Note: the PDK is modified. The flow below ran on ASAP7 with modified .lib files, in which the cells' delays, pin capacitances and power were randomly rescaled. The results are therefore not those of the original ASAP7. The other PDK files (.lef, .gds, wire RC) are unchanged.

### config.mk
export PLATFORM = asap7
export DESIGN_NAME = spi_reg_responder
export DESIGN_NICKNAME = d
export VERILOG_FILES = /design/src/rtl/spi_reg_responder.sv
export SDC_FILE = /design/constraint.sdc
export NUM_CORES = 1
export LEC_CHECK = 0
export BC_NLDM_LIB_FILES = /design/modified/asap7sc7p5t_AO_RVT_FF_nldm_211120.lib /design/modified/asap7sc7p5t_INVBUF_RVT_FF_nldm_220122.lib /design/modified/asap7sc7p5t_OA_RVT_FF_nldm_211120.lib /design/modified/asap7sc7p5t_SIMPLE_RVT_FF_nldm_211120.lib /design/modified/asap7sc7p5t_SEQ_RVT_FF_nldm_220123.lib
export BUFFER_PORTS_ARGS = -buffer_cell BUFx3_ASAP7_75t_R
export CAP_MARGIN = 5
export CORE_ASPECT_RATIO = 0.6
export CORE_MARGIN = 1
export CORE_UTILIZATION = 56
export CORNER = BC
export DETAILED_ROUTE_END_ITERATION = 12
export PLACE_DENSITY = 0.86
export SETUP_SLACK_MARGIN = 30.0
export SYNTH_ARGS = -nofsm -noshare
export SYNTH_HDL_FRONTEND = slang
export SYNTH_SLANG_ARGS = --single-unit
### constraint.sdc
# times in ps, capacitances in fF
create_clock -name CLK -period 390 [get_ports CLK]
set_input_delay 39 -clock CLK [delete_from_list [all_inputs] [get_ports CLK]]
set_output_delay 39 -clock CLK [all_outputs]
set_load 1 [all_outputs]
### src/rtl/spi_reg_responder.sv
// SPI target exposing a 128-byte register space. The first byte of a frame
// is a command (bit 7 = read, bits 6:0 = start address); the following bytes
// are data, read or written with address auto-increment. All SPI inputs are
// synchronised to CLK, and edges are taken from the synchronised copies.
module spi_reg_responder #(
  parameter bit         CPOL   = 1'b0,
  parameter logic [7:0] STATUS = 8'h5A
) (
  input  logic       CLK,
  input  logic       nRESET,
  input  logic       SCK,
  input  logic       MOSI,
  input  logic       nSS,
  output logic       MISO,
  output logic       MISO_OE,
  output logic [6:0] REG_ADDR,
  output logic [7:0] REG_WDATA,
  output logic       REG_WE,
  output logic       REG_RE,
  input  logic [7:0] REG_RDATA
);

  localparam logic [1:0] ST_IDLE = 2'd0;
  localparam logic [1:0] ST_CMD  = 2'd1;
  localparam logic [1:0] ST_RD   = 2'd2;
  localparam logic [1:0] ST_WR   = 2'd3;

  // With CPOL=1 the clock is inverted so everything below sees mode 0.
  logic sck_in;
  assign sck_in = SCK ^ CPOL;

  logic sck_meta_q, sck_sync_q, sck_prev_q;
  logic mosi_meta_q, mosi_sync_q;
  logic nss_meta_q, nss_sync_q, nss_prev_q;

  // Two-flop synchronisers plus one history flop for edge detection.
  // nSS copies reset low so a select held low across reset is not taken
  // as a frame start; a fresh falling edge is required.
  always_ff @(posedge CLK or negedge nRESET) begin
    if (!nRESET) begin
      sck_meta_q  <= 1'b0;
      sck_sync_q  <= 1'b0;
      sck_prev_q  <= 1'b0;
      mosi_meta_q <= 1'b0;
      mosi_sync_q <= 1'b0;
      nss_meta_q  <= 1'b0;
      nss_sync_q  <= 1'b0;
      nss_prev_q  <= 1'b0;
    end else begin
      sck_meta_q  <= sck_in;
      sck_sync_q  <= sck_meta_q;
      sck_prev_q  <= sck_sync_q;
      mosi_meta_q <= MOSI;
      mosi_sync_q <= mosi_meta_q;
      nss_meta_q  <= nSS;
      nss_sync_q  <= nss_meta_q;
      nss_prev_q  <= nss_sync_q;
    end
  end

  logic sck_rise, sck_fall, nss_rise, nss_fall;
  assign sck_rise = sck_sync_q & ~sck_prev_q;
  assign sck_fall = ~sck_sync_q & sck_prev_q;
  assign nss_rise = nss_sync_q & ~nss_prev_q;
  assign nss_fall = ~nss_sync_q & nss_prev_q;

  logic [1:0] state_q, state_d;
  logic [2:0] bitcnt_q, bitcnt_d;
  logic [7:0] rx_q, rx_d;
  logic [7:0] tx_q, tx_d;
  logic       miso_q, miso_d;
  logic       oe_q, oe_d;
  logic [6:0] addr_q, addr_d;
  logic [7:0] wdata_q, wdata_d;
  logic       we_q, we_d;
  logic       re_q, re_d;
  logic       rdld_q, rdld_d;   // REG_RDATA is valid this cycle: load tx
  logic       bend_q, bend_d;   // next falling SCK closes a byte: no shift

  logic [7:0] byte_c;
  assign byte_c = {rx_q[6:0], mosi_sync_q};

  // Frame FSM, shift registers and register-bus strobes.
  always_comb begin
    state_d  = state_q;
    bitcnt_d = bitcnt_q;
    rx_d     = rx_q;
    tx_d     = tx_q;
    miso_d   = miso_q;
    oe_d     = oe_q;
    addr_d   = addr_q;
    wdata_d  = wdata_q;
    we_d     = 1'b0;
    re_d     = 1'b0;
    rdld_d   = re_q;
    bend_d   = bend_q;

    // A write strobe just issued advances the address one cycle later.
    if (we_q) addr_d = addr_q + 7'd1;
    if (rdld_q) tx_d = REG_RDATA;

    if (nss_rise) begin
      // End of frame or abort: a partial byte is simply dropped.
      state_d  = ST_IDLE;
      bitcnt_d = 3'd0;
      oe_d     = 1'b0;
      miso_d   = 1'b0;
      bend_d   = 1'b0;
    end else if (state_q == ST_IDLE) begin
      if (nss_fall) begin
        state_d  = ST_CMD;
        tx_d     = STATUS;
        bitcnt_d = 3'd0;
        oe_d     = 1'b1;
        miso_d   = STATUS[7];
        bend_d   = 1'b0;
      end
    end else if (sck_rise) begin
      rx_d     = byte_c;
      bitcnt_d = bitcnt_q + 3'd1;
      if (bitcnt_q == 3'd7) begin
        bend_d = 1'b1;
        case (state_q)
          ST_CMD: begin
            addr_d = byte_c[6:0];
            if (byte_c[7]) begin
              state_d = ST_RD;
              re_d    = 1'b1;
            end else begin
              state_d = ST_WR;
            end
          end
          ST_RD: begin
            addr_d = addr_q + 7'd1;
            re_d   = 1'b1;
          end
          default: begin
            wdata_d = byte_c;
            we_d    = 1'b1;
          end
        endcase
      end
    end else if (sck_fall) begin
      if (bend_q) begin
        miso_d = tx_q[7];
        bend_d = 1'b0;
      end else begin
        tx_d   = {tx_q[6:0], 1'b0};
        miso_d = tx_q[6];
      end
    end
  end

  // State registers; every output returns to zero on reset.
  always_ff @(posedge CLK or negedge nRESET) begin
    if (!nRESET) begin
      state_q  <= ST_IDLE;
      bitcnt_q <= 3'd0;
      rx_q     <= 8'd0;
      tx_q     <= 8'd0;
      miso_q   <= 1'b0;
      oe_q     <= 1'b0;
      addr_q   <= 7'd0;
      wdata_q  <= 8'd0;
      we_q     <= 1'b0;
      re_q     <= 1'b0;
      rdld_q   <= 1'b0;
      bend_q   <= 1'b0;
    end else begin
      state_q  <= state_d;
      bitcnt_q <= bitcnt_d;
      rx_q     <= rx_d;
      tx_q     <= tx_d;
      miso_q   <= miso_d;
      oe_q     <= oe_d;
      addr_q   <= addr_d;
      wdata_q  <= wdata_d;
      we_q     <= we_d;
      re_q     <= re_d;
      rdld_q   <= rdld_d;
      bend_q   <= bend_d;
    end
  end

  assign MISO      = miso_q;
  assign MISO_OE   = oe_q;
  assign REG_ADDR  = addr_q;
  assign REG_WDATA = wdata_q;
  assign REG_WE    = we_q;
  assign REG_RE    = re_q;

endmodule

### asap7_excerpts/config.mk
# From asap7/config.mk (excerpt)
# The design's config.mk overrides what is set with ?=.
export DONT_USE_CELLS          = *x1p*_ASAP7* *xp*_ASAP7*
export DONT_USE_CELLS          += SDF* ICG*
export IO_PLACER_H             ?= M4
export IO_PLACER_V             ?= M5
export MIN_ROUTING_LAYER       ?= M2
export MIN_CLK_ROUTING_LAYER   ?= M4
export MAX_ROUTING_LAYER       ?= M7
### asap7_excerpts/tech.lef
# From asap7/lef/asap7_tech_1x_201209.lef (excerpt)
LAYER M1
  TYPE ROUTING ;
  DIRECTION VERTICAL ;
  PITCH 0.036 ;
  WIDTH 0.018 ;
END M1
LAYER M2
  TYPE ROUTING ;
  DIRECTION HORIZONTAL ;
  WIDTH 0.018 ;
  PITCH 0.045 0.036 ;
END M2
LAYER M3
  TYPE ROUTING ;
  DIRECTION VERTICAL ;
  PITCH 0.036 ;
  WIDTH 0.018 ;
END M3
LAYER M4
  TYPE ROUTING ;
  DIRECTION HORIZONTAL ;
  PITCH 0.048 ;
  WIDTH 0.024 ;
END M4
LAYER M5
  TYPE ROUTING ;
  DIRECTION VERTICAL ;
  PITCH 0.048 ;
  WIDTH 0.024 ;
END M5
LAYER M6
  TYPE ROUTING ;
  DIRECTION HORIZONTAL ;
  PITCH 0.064 ;
  WIDTH 0.032 ;
END M6
LAYER M7
  TYPE ROUTING ;
  DIRECTION VERTICAL ;
  PITCH 0.064 ;
  WIDTH 0.032 ;
  TYPE ROUTING ;
  DIRECTION VERTICAL ;
END M7
# From asap7/lef/asap7sc7p5t_28_R_1x_220121a.lef (excerpt)
SITE asap7sc7p5t
  CLASS CORE ;
  SIZE 0.054 BY 0.270 ;
END asap7sc7p5t
### asap7_excerpts/setRC.tcl
# From asap7/setRC.tcl (excerpt)
# kohm/um and fF/um, for estimates until the routed wires are extracted.
set_layer_rc -layer M2 -resistance 4.62311E-02 -capacitance 1.84542E-01
set_layer_rc -layer M3 -resistance 3.63251E-02 -capacitance 1.53955E-01
set_layer_rc -layer M4 -resistance 2.03083E-02 -capacitance 1.89434E-01
set_layer_rc -layer M5 -resistance 1.93005E-02 -capacitance 1.71593E-01
set_layer_rc -layer M6 -resistance 1.18619E-02 -capacitance 1.76146E-01
set_layer_rc -layer M7 -resistance 1.25311E-02 -capacitance 1.47030E-01
set_wire_rc -signal -resistance 3.23151E-02 -capacitance 1.73323E-01
set_wire_rc -clock -resistance 5.13971E-02 -capacitance 1.44549E-01
### asap7_excerpts/modified/cells.lib
/* modified .lib (not the original values) */
/* An excerpt, not the whole library; the values are the modified ones that the flow read. It holds,
   for a selection of cell families, the type with the most total area after synthesis. It also
   covers part of the worst setup path after layout. Delay tables are given for some arcs of that
   path, cut to the rows and columns near its slews and loads. The other tables are samples, cut to
   their first index points. Units and nominal conditions, the same in each file, are given once.
   Other cells, attributes and tables are omitted. */
/* /design/modified/asap7sc7p5t_AO_RVT_FF_nldm_211120.lib (modified) */
library (asap7sc7p5t_AO_RVT_FF_nldm_211120) {
  delay_model : table_lookup;
  capacitive_load_unit (1,ff);
  leakage_power_unit : "1pW";
  time_unit : "1ps";
  voltage_unit : "1V";
  nom_voltage : 0.77;
  lu_table_template (delay_template_7x7_x1) {
    variable_1 : input_net_transition;
    variable_2 : total_output_net_capacitance;
  }
  cell (AO21x1_ASAP7_75t_R) {
    area : 0.08748;
    leakage_power () {
      value : 121.382;
    }
    pin (Y) {
      direction : output;
      function : "(A1 * A2) + (B)";
      max_capacitance : 46.08;
      timing () {
        related_pin : "A1";
        timing_sense : positive_unate;
        timing_type : combinational;
        cell_rise (delay_template_7x7_x1) {
          index_1 ("5, 10");
          index_2 ("0.72, 1.44, 2.88");
          values ( \
            "20.7963, 24.6328, 31.5045", \
            "22.2771, 26.1198, 32.9824" \
          );
        }
      }
    }
    pin (A1) {
      direction : input;
      capacitance : 0.458806;
    }
    pin (A2) {
      direction : input;
      capacitance : 0.469288;
    }
    pin (B) {
      direction : input;
      capacitance : 0.469503;
    }
  }
}
/* /design/modified/asap7sc7p5t_INVBUF_RVT_FF_nldm_220122.lib (modified) */
library (asap7sc7p5t_INVBUF_RVT_FF_nldm_211120) {
  lu_table_template (delay_template_7x7_x1) {
    variable_1 : input_net_transition;
    variable_2 : total_output_net_capacitance;
  }
  cell (BUFx2_ASAP7_75t_R) {
    area : 0.0729;
    leakage_power () {
      value : 140.036;
    }
    pin (Y) {
      direction : output;
      function : "A";
      max_capacitance : 92.16;
      timing () {
        related_pin : "A";
        timing_sense : positive_unate;
        timing_type : combinational;
        cell_rise (delay_template_7x7_x1) {
          index_1 ("5, 10");
          index_2 ("1.44, 2.88, 5.76");
          values ( \
            "24.6394, 29.0799, 36.954", \
            "27.6, 32.0292, 39.9082" \
          );
        }
      }
    }
    pin (A) {
      direction : input;
      capacitance : 0.478945;
    }
  }
  cell (INVx1_ASAP7_75t_R) {
    area : 0.04374;
    leakage_power () {
      value : 72.0818;
    }
    pin (Y) {
      direction : output;
      function : "!A";
      max_capacitance : 46.08;
      timing () {
        related_pin : "A";
        timing_sense : negative_unate;
        timing_type : combinational;
        cell_rise (delay_template_7x7_x1) {
          index_1 ("5, 10, 20");
          index_2 ("0.72, 1.44");
          values ( \
            "9.83279, 13.5716", \
            "12.631, 16.7553", \
            "16.5909, 22.0693" \
          );
        }
      }
    }
    pin (A) {
      direction : input;
      capacitance : 0.546973;
    }
  }
}
/* /design/modified/asap7sc7p5t_OA_RVT_FF_nldm_211120.lib (modified) */
library (asap7sc7p5t_OA_RVT_FF_nldm_211120) {
  lu_table_template (delay_template_7x7_x1) {
    variable_1 : input_net_transition;
    variable_2 : total_output_net_capacitance;
  }
  power_lut_template (power_template_7x7_x1) {
    variable_1 : input_transition_time;
    variable_2 : total_output_net_capacitance;
  }
  cell (OA21x2_ASAP7_75t_R) {
    area : 0.10206;
    leakage_power () {
      value : 140.888;
    }
    pin (Y) {
      direction : output;
      function : "(A1 * B) + (A2 * B)";
      max_capacitance : 92.16;
      timing () {
        related_pin : "A2";
        timing_sense : positive_unate;
        timing_type : combinational;
        cell_rise (delay_template_7x7_x1) {
          index_1 ("80, 160");
          index_2 ("1.44, 2.88");
          values ( \
            "41.4236, 45.333", \
            "50.5028, 54.7581" \
          );
        }
      }
      internal_power () {
        related_pin : "B";
        when : "(!A1 * A2)";
        rise_power (power_template_7x7_x1) {
          index_1 ("5, 10");
          index_2 ("1.44, 2.88, 5.76");
          values ( \
            "0.278586, 0.291478, 0.305845", \
            "0.271016, 0.283053, 0.298183" \
          );
        }
      }
    }
    pin (A1) {
      direction : input;
      capacitance : 0.575072;
    }
    pin (A2) {
      direction : input;
      capacitance : 0.603096;
    }
    pin (B) {
      direction : input;
      capacitance : 0.591779;
    }
  }
}
/* /design/modified/asap7sc7p5t_SIMPLE_RVT_FF_nldm_211120.lib (modified) */
library (asap7sc7p5t_SIMPLE_RVT_FF_nldm_250407) {
  lu_table_template (delay_template_7x7) {
    variable_1 : input_net_transition;
    variable_2 : total_output_net_capacitance;
  }
  power_lut_template (power_template_7x7) {
    variable_1 : input_transition_time;
    variable_2 : total_output_net_capacitance;
  }
  cell (AND2x2_ASAP7_75t_R) {
    area : 0.08748;
    cell_leakage_power : 149.879;
    leakage_power () {
      value : 149.879;
    }
    pin (Y) {
      direction : output;
      function : "(A * B)";
      max_capacitance : 92.16;
    }
    pin (A) {
      direction : input;
      capacitance : 0.475043;
    }
    pin (B) {
      direction : input;
      capacitance : 0.484689;
    }
  }
  cell (AND4x1_ASAP7_75t_R) {
    area : 0.10206;
    pin (Y) {
      direction : output;
      function : "(A * B * C * D)";
      max_capacitance : 46.08;
      timing () {
        related_pin : "B";
        timing_sense : positive_unate;
        timing_type : combinational;
        cell_rise (delay_template_7x7) {
          index_1 ("20, 40, 80");
          index_2 ("11.52, 23.04");
          values ( \
            "85.5897, 132.914", \
            "91.0689, 138.441", \
            "98.8093, 146.431" \
          );
        }
      }
    }
    pin (A) {
      direction : input;
      capacitance : 0.552376;
    }
    pin (B) {
      direction : input;
      capacitance : 0.515642;
    }
    pin (C) {
      direction : input;
      capacitance : 0.514173;
    }
    pin (D) {
      direction : input;
      capacitance : 0.529247;
    }
  }
  cell (NAND2x1_ASAP7_75t_R) {
    area : 0.08748;
    cell_leakage_power : 89.818;
    leakage_power () {
      value : 89.818;
    }
    pin (Y) {
      direction : output;
      function : "(!A) + (!B)";
      max_capacitance : 46.08;
      timing () {
        related_pin : "A";
        timing_sense : negative_unate;
        timing_type : combinational;
        cell_rise (delay_template_7x7) {
          index_1 ("5, 10");
          index_2 ("0.72, 1.44");
          values ( \
            "9.07328, 11.4159", \
            "10.991, 13.3476" \
          );
        }
      }
      internal_power () {
        related_pin : "B";
        rise_power (power_template_7x7) {
          index_1 ("5, 10, 20");
          index_2 ("0.72, 1.44");
          values ( \
            "0.271942, 0.29732", \
            "0.248027, 0.270045", \
            "0.239572, 0.252744" \
          );
        }
      }
    }
    pin (A) {
      direction : input;
      capacitance : 0.884764;
    }
    pin (B) {
      direction : input;
      capacitance : 0.886051;
    }
  }
  cell (NOR2x1_ASAP7_75t_R) {
    area : 0.08748;
    cell_leakage_power : 114.224;
    leakage_power () {
      value : 114.224;
    }
    pin (Y) {
      direction : output;
      function : "(!A * !B)";
      max_capacitance : 46.08;
    }
    pin (A) {
      direction : input;
      capacitance : 0.947813;
    }
    pin (B) {
      direction : input;
      capacitance : 0.960645;
    }
  }
  cell (NOR3x1_ASAP7_75t_R) {
    area : 0.16038;
    pin (Y) {
      direction : output;
      function : "(!A * !B * !C)";
      max_capacitance : 46.08;
      timing () {
        related_pin : "C";
        timing_sense : negative_unate;
        timing_type : combinational;
        cell_rise (delay_template_7x7) {
          index_1 ("40, 80");
          index_2 ("2.88, 5.76");
          values ( \
            "34.2983, 48.1919", \
            "40.2808, 56.0621" \
          );
        }
      }
    }
    pin (A) {
      direction : input;
      capacitance : 1.24865;
    }
    pin (B) {
      direction : input;
      capacitance : 1.21495;
    }
    pin (C) {
      direction : input;
      capacitance : 1.18076;
    }
  }
  cell (OR3x1_ASAP7_75t_R) {
    area : 0.08748;
    cell_leakage_power : 87.368;
    leakage_power () {
      value : 87.368;
    }
    pin (Y) {
      direction : output;
      function : "(A) + (B) + (C)";
      max_capacitance : 46.08;
      timing () {
        related_pin : "A";
        timing_sense : positive_unate;
        timing_type : combinational;
        cell_rise (delay_template_7x7) {
          index_1 ("5, 10");
          index_2 ("0.72, 1.44");
          values ( \
            "16.7757, 20.271", \
            "19.1389, 22.6387" \
          );
        }
      }
    }
    pin (A) {
      direction : input;
      capacitance : 0.614473;
    }
    pin (B) {
      direction : input;
      capacitance : 0.576396;
    }
    pin (C) {
      direction : input;
      capacitance : 0.607492;
    }
  }
  cell (TIEHIx1_ASAP7_75t_R) {
    area : 0.04374;
    cell_leakage_power : 1.9632;
    leakage_power () {
      value : 1.9632;
    }
    pin (H) {
      direction : output;
      function : "1";
    }
  }
  cell (XNOR2x2_ASAP7_75t_R) {
    area : 0.16038;
    cell_leakage_power : 250.071;
    leakage_power () {
      value : 250.071;
    }
    pin (Y) {
      direction : output;
      function : "(A * B) + (!A * !B)";
      max_capacitance : 92.16;
      timing () {
        related_pin : "A";
        timing_sense : non_unate;
        timing_type : combinational;
        cell_rise (delay_template_7x7) {
          index_1 ("5, 10");
          index_2 ("1.44, 2.88");
          values ( \
            "26.1265, 28.9834", \
            "27.5823, 30.446" \
          );
        }
      }
    }
    pin (A) {
      direction : input;
      capacitance : 0.725101;
    }
    pin (B) {
      direction : input;
      capacitance : 0.679608;
    }
  }
}
/* /design/modified/asap7sc7p5t_SEQ_RVT_FF_nldm_220123.lib (modified) */
library (asap7sc7p5t_SEQ_RVT_FF_nldm_220123) {
  lu_table_template (delay_template_7x7) {
    variable_1 : input_net_transition;
    variable_2 : total_output_net_capacitance;
  }
  power_lut_template (passive_power_template_7x1) {
    variable_1 : input_transition_time;
  }
  cell (DFFASRHQNx1_ASAP7_75t_R) {
    area : 0.37908;
    leakage_power () {
      value : 377.529;
    }
    pin (QN) {
      direction : output;
      function : "IQN";
      max_capacitance : 46.08;
      timing () {
        related_pin : "CLK";
        timing_sense : non_unate;
        timing_type : rising_edge;
        cell_fall (delay_template_7x7) {
          index_1 ("40, 80, 160");
          index_2 ("2.88, 5.76");
          values ( \
            "66.8364, 78.4992", \
            "73.5057, 85.1632", \
            "82.2187, 93.8676" \
          );
        }
      }
    }
    pin (CLK) {
      direction : input;
      capacitance : 0.357238;
      internal_power () {
        when : "(!D * !RESETN * !SETN * !QN)";
        rise_power (passive_power_template_7x1) {
          index_1 ("5, 10");
          values ( \
            "0.54189, 0.534049" \
          );
        }
      }
    }
    pin (D) {
      direction : input;
      capacitance : 0.442635;
    }
    pin (RESETN) {
      direction : input;
      capacitance : 0.570065;
    }
    pin (SETN) {
      direction : input;
      capacitance : 0.826767;
    }
    ff (IQN,IQNN) {
      clear : "!SETN";
      clocked_on : "CLK";
      next_state : "!D";
      preset : "!RESETN";
    }
  }
}
Results with the modified .lib:
* Cells and area after synthesis, for the excerpt's cell types
Instances and area:
- DFFASRHQNx1 | count 49, total area 18.575 um^2
- NAND2x1 | count 37, total area 3.237 um^2
- OA21x2 | count 19, total area 1.939 um^2
- INVx1 | count 36, total area 1.575 um^2
- AO21x1 | count 15, total area 1.312 um^2
- AND2x2 | count 10, total area 0.875 um^2
- XNOR2x2 | count 5, total area 0.802 um^2
- NOR2x1 | count 7, total area 0.612 um^2
- OR3x1 | count 7, total area 0.612 um^2
- BUFx2 | count 8, total area 0.583 um^2
- NOR3x1 | count 1, total area 0.160 um^2
- AND4x1 | count 1, total area 0.102 um^2
- TIEHIx1 | count 1, total area 0.044 um^2
- types not in the excerpt (22) | count 61, total area 6.998 um^2
- all cells | count 257, total area 37.427 um^2

* Worst setup path after layout, arc by arc
Loads are pin plus wire capacitance. Wire resistance can move a delay away from a plain table lookup.
Start of the path: kind register -> register, launch clock arrival 79.6 ps
Arcs:
- DFFASRHQNx1 | timing arc CLK to QN, edge in and out rise to fall, input wire delay 0.0 ps, input transition 51.4 ps, fanout 6, load 5.09 fF, arc delay 77.5 ps
- NOR3x1 | timing arc C to Y, edge in and out fall to rise, input wire delay 0.4 ps, input transition 47.4 ps, fanout 7, load 5.05 fF, arc delay 45.8 ps
- AND4x1 | timing arc B to Y, edge in and out rise to rise, input wire delay 0.9 ps, input transition 72.8 ps, fanout 17, load 14.55 fF, arc delay 107.7 ps
- OA21x2 | timing arc A2 to Y, edge in and out rise to rise, input wire delay 4.6 ps, input transition 150.2 ps, fanout 1, load 0.54 fF, arc delay 46.8 ps
At the end point: arrival 363.3 ps, data required time 451.3 ps, setup slack 88.1 ps

Results with the modified .lib:
==> flow_summary.ini <==
[critical_path]
cp.arrival_ps = 363
reg2reg_from = bitcnt_q[0]
reg2regPathDepth = 3
r2r_slack_ps = 88
required_ps = 451
path_class = reg2reg
end_kind = register
startpoint_type = register
cp_max_fo = 17
r2r-end = REG_WDATA[5]

[job]
maxCapViolCount = 0

[yosys]
synth_common_cells = DFFASRHQNx1 (49), NAND2x1 (37), INVx1 (36)
synth_seq_cells = 49
ys.warnings.count = 1
synth_top_cell_area_share_pct = 49.6
avgSynthCellArea_sq_um = 0.146
synth.distinct_cells = 35
syn_area_sq_um = 37.4
synth_seq_area_share_pct = 49.6
yosysMostFrequentCell = DFFASRHQNx1
synth_flop_cell = DFFASRHQNx1
yosys.area.top_type = DFFASRHQNx1
synth-async-reset-ratio_pct = 100
netlist_instances = 257
synthTopCellsByArea = DFFASRHQNx1 (50%), NAND2x1 (8.6%), OA21x2 (5.2%), INVx1 (4.2%), AO21x1 (3.5%)

[power_and_ir_drop]
finalPower_mw = 0.441
ir_worst_vdd_uv = 5430
powerDensity_nw_per_um2 = 10100
p_leak_nw = 34.0

[finish]
fin_nets = 350
utilization_pct = 66.9
n_fill_cell = 348
multiInputGateArea_sq_um = 15.6
antenna_cells = 0
syn2layout_area_growth_pct = 16.3
seqCellArea_sq_um = 18.6
drive_gt1_share_pct = 29.6

[floorplanning]
io_pins = 32
coreArea_sq_um = 65.1
rows = 23
die_area_sq_um = 105
die_w_um = 12.6
die_h_um = 8.33
initial_core_util_pct = 57.5

[grt]
grt_usage_pct = 8.00
grt_pass1_wl_mm = 1.07
gr-total-overflow = 0
grt_pass1_vias = 2331
grt_max_degree = 50

[placed_design]
port_buffers = 31
gp_congestion = 0.546
pre_cts_slack_ps = 93.4
dp_hpwl_um = 479

[drt]
wl_m2_um = 250
wl_per_cell_um = 1.69
drc = 0
antenna_left = 0
m3WireLength_um = 273
dr.pass1.iters = 3
drt_wl_total_um = 650
drtIter0Drc = 73
num_vias = 2536
vias_per_cell = 6.60
m4_length_um = 100

[clock_network]
clkSinkCount = 49
clkLatencyLatePin_ps = 80
cts_buffer_depth = 2
tritoncts = done
cts_root_buf = BUFx2
numCtsBuffers = 5
clk_pin_slew_ps = 51
htreeDepth = 2

[hold_path]
min_path_type = in2async

[sta]
finalWorstSetupSlack_ps = 88.1
finClkSkew_ps = 7.13
tns_ps = 0
slew_violations = 0
rsz0062_at_grt = false
finalHoldViolations = 0
period_share_pct = 77.4
setup_viol = 0
max_freq_ghz = 3.31
tightest_slew_ps = 154
period_minus_slack_ps = 302
max_slew_margin_pct = 51.8

[status]
status = finished clean
==> state kept, by name, summed over array words and instances (netlist names), 2 cells and up <==
| register | count |
|---|---|
| REG_WDATA | 8 |
| tx_q | 8 |
| rx_q | 7 |
| REG_ADDR | 7 |
| bitcnt_q | 3 |
| state_q | 2 |
==> routing by layer <==
metal	track usage (%)	part of all wire, %	vias up
M1	-	-	951
M2	20.0	38	1361
M3	13.3	42	200
M4	3.45	15	24
M5	2.88	4.0	0
M6	0	0	0
M7	0	0	-
==> worst max path at each step <==
stage	from	endpoint	slack, ps
after CTS	nss_sync_q	REG_WDATA[5]	89
after detailed placement	state_q[1]	state_q[0]	93
after floorplan	REG_ADDR[0]	REG_ADDR[6]	99
final	bitcnt_q[0]	REG_WDATA[5]	88
after global placement	state_q[1]	state_q[0]	97
after global routing	nss_sync_q	REG_WDATA[4]	75
==> layout make-up <==
type                       instances  area share, %
multi-input combinational        152           35.8
timing repair buffer              42           8.07
clock inverter                     2          0.335
sequential                        49           42.7
tie                               49           4.92
clock buffer                       6           1.24
tap                               46           3.08
inverter                          38           3.89
==> placed cells by master, fill, tap and decap left out, drive strengths merged <==
master,Yosys,routed
NAND3,1,1
OR2,2,2
NAND2,37,37
AOI21,4,4
AND2,10,10
NOR2,7,7
AND4,1,1
OA22,2,2
XNOR2,6,6
OA211,7,7
OR4,1,1
AO221,1,1
AND3,8,8
BUF,17,48
OAI22,3,3
AO21,15,15
OR3,8,8
OAI21,6,6
TIEHI,1,49
AO22,1,1
OR5,2,2
DFFASRHQN,49,49
NOR3,1,1
OA21,19,19
INV,38,40
AOI211,1,1
XOR2,1,1
AO32,8,8
==> timing repair <==
| item | CTS | global route |
|---|---|---|
| endpoints found under the hold margin | 53 | 3 |
| setup buffers | 0 | 0 |
| hold buffers | 8 | 3 |
| gates resized for setup | 0 | 0 |
==> metrics by stage <==
stage / instance area, sq um / hold WS, ps / instances
global placement: 42.0 / 40.9 / 365
finish: 43.5 / 5.07 / 384
global route: 43.5 / 4.49 / 384
floorplan: 39.5 / 18.5 / 305
CTS: 43.3 / 1.59 / 381
detailed placement: 42.0 / 41.7 / 365
==> critical path, stage by stage (launching register included) <==
cell and delay, ps:
DFFASRHQNx1 77, NOR3x1 46, AND4x1 108, OA21x2 47
==> report_power, final <==
group | switching, mW | internal [mW] | leakage (nW)
clock | 0.0489 | 0.0393 | 0.811
sequential | 0.0182 | 0.255 | 10.6
combinational | 0.0294 | 0.0499 | 22.6
==> kinds of logic after synthesis <==
family / Yosys count / synth area share (%)
xor+xnor: 7 / 3.04
other cells: 1 / 0.117
simple gates: 78 / 18.9
compound gates: 67 / 19.6
flops: 49 / 49.6
buf+inv: 55 / 8.65
(Power assumes the default switching activity.)
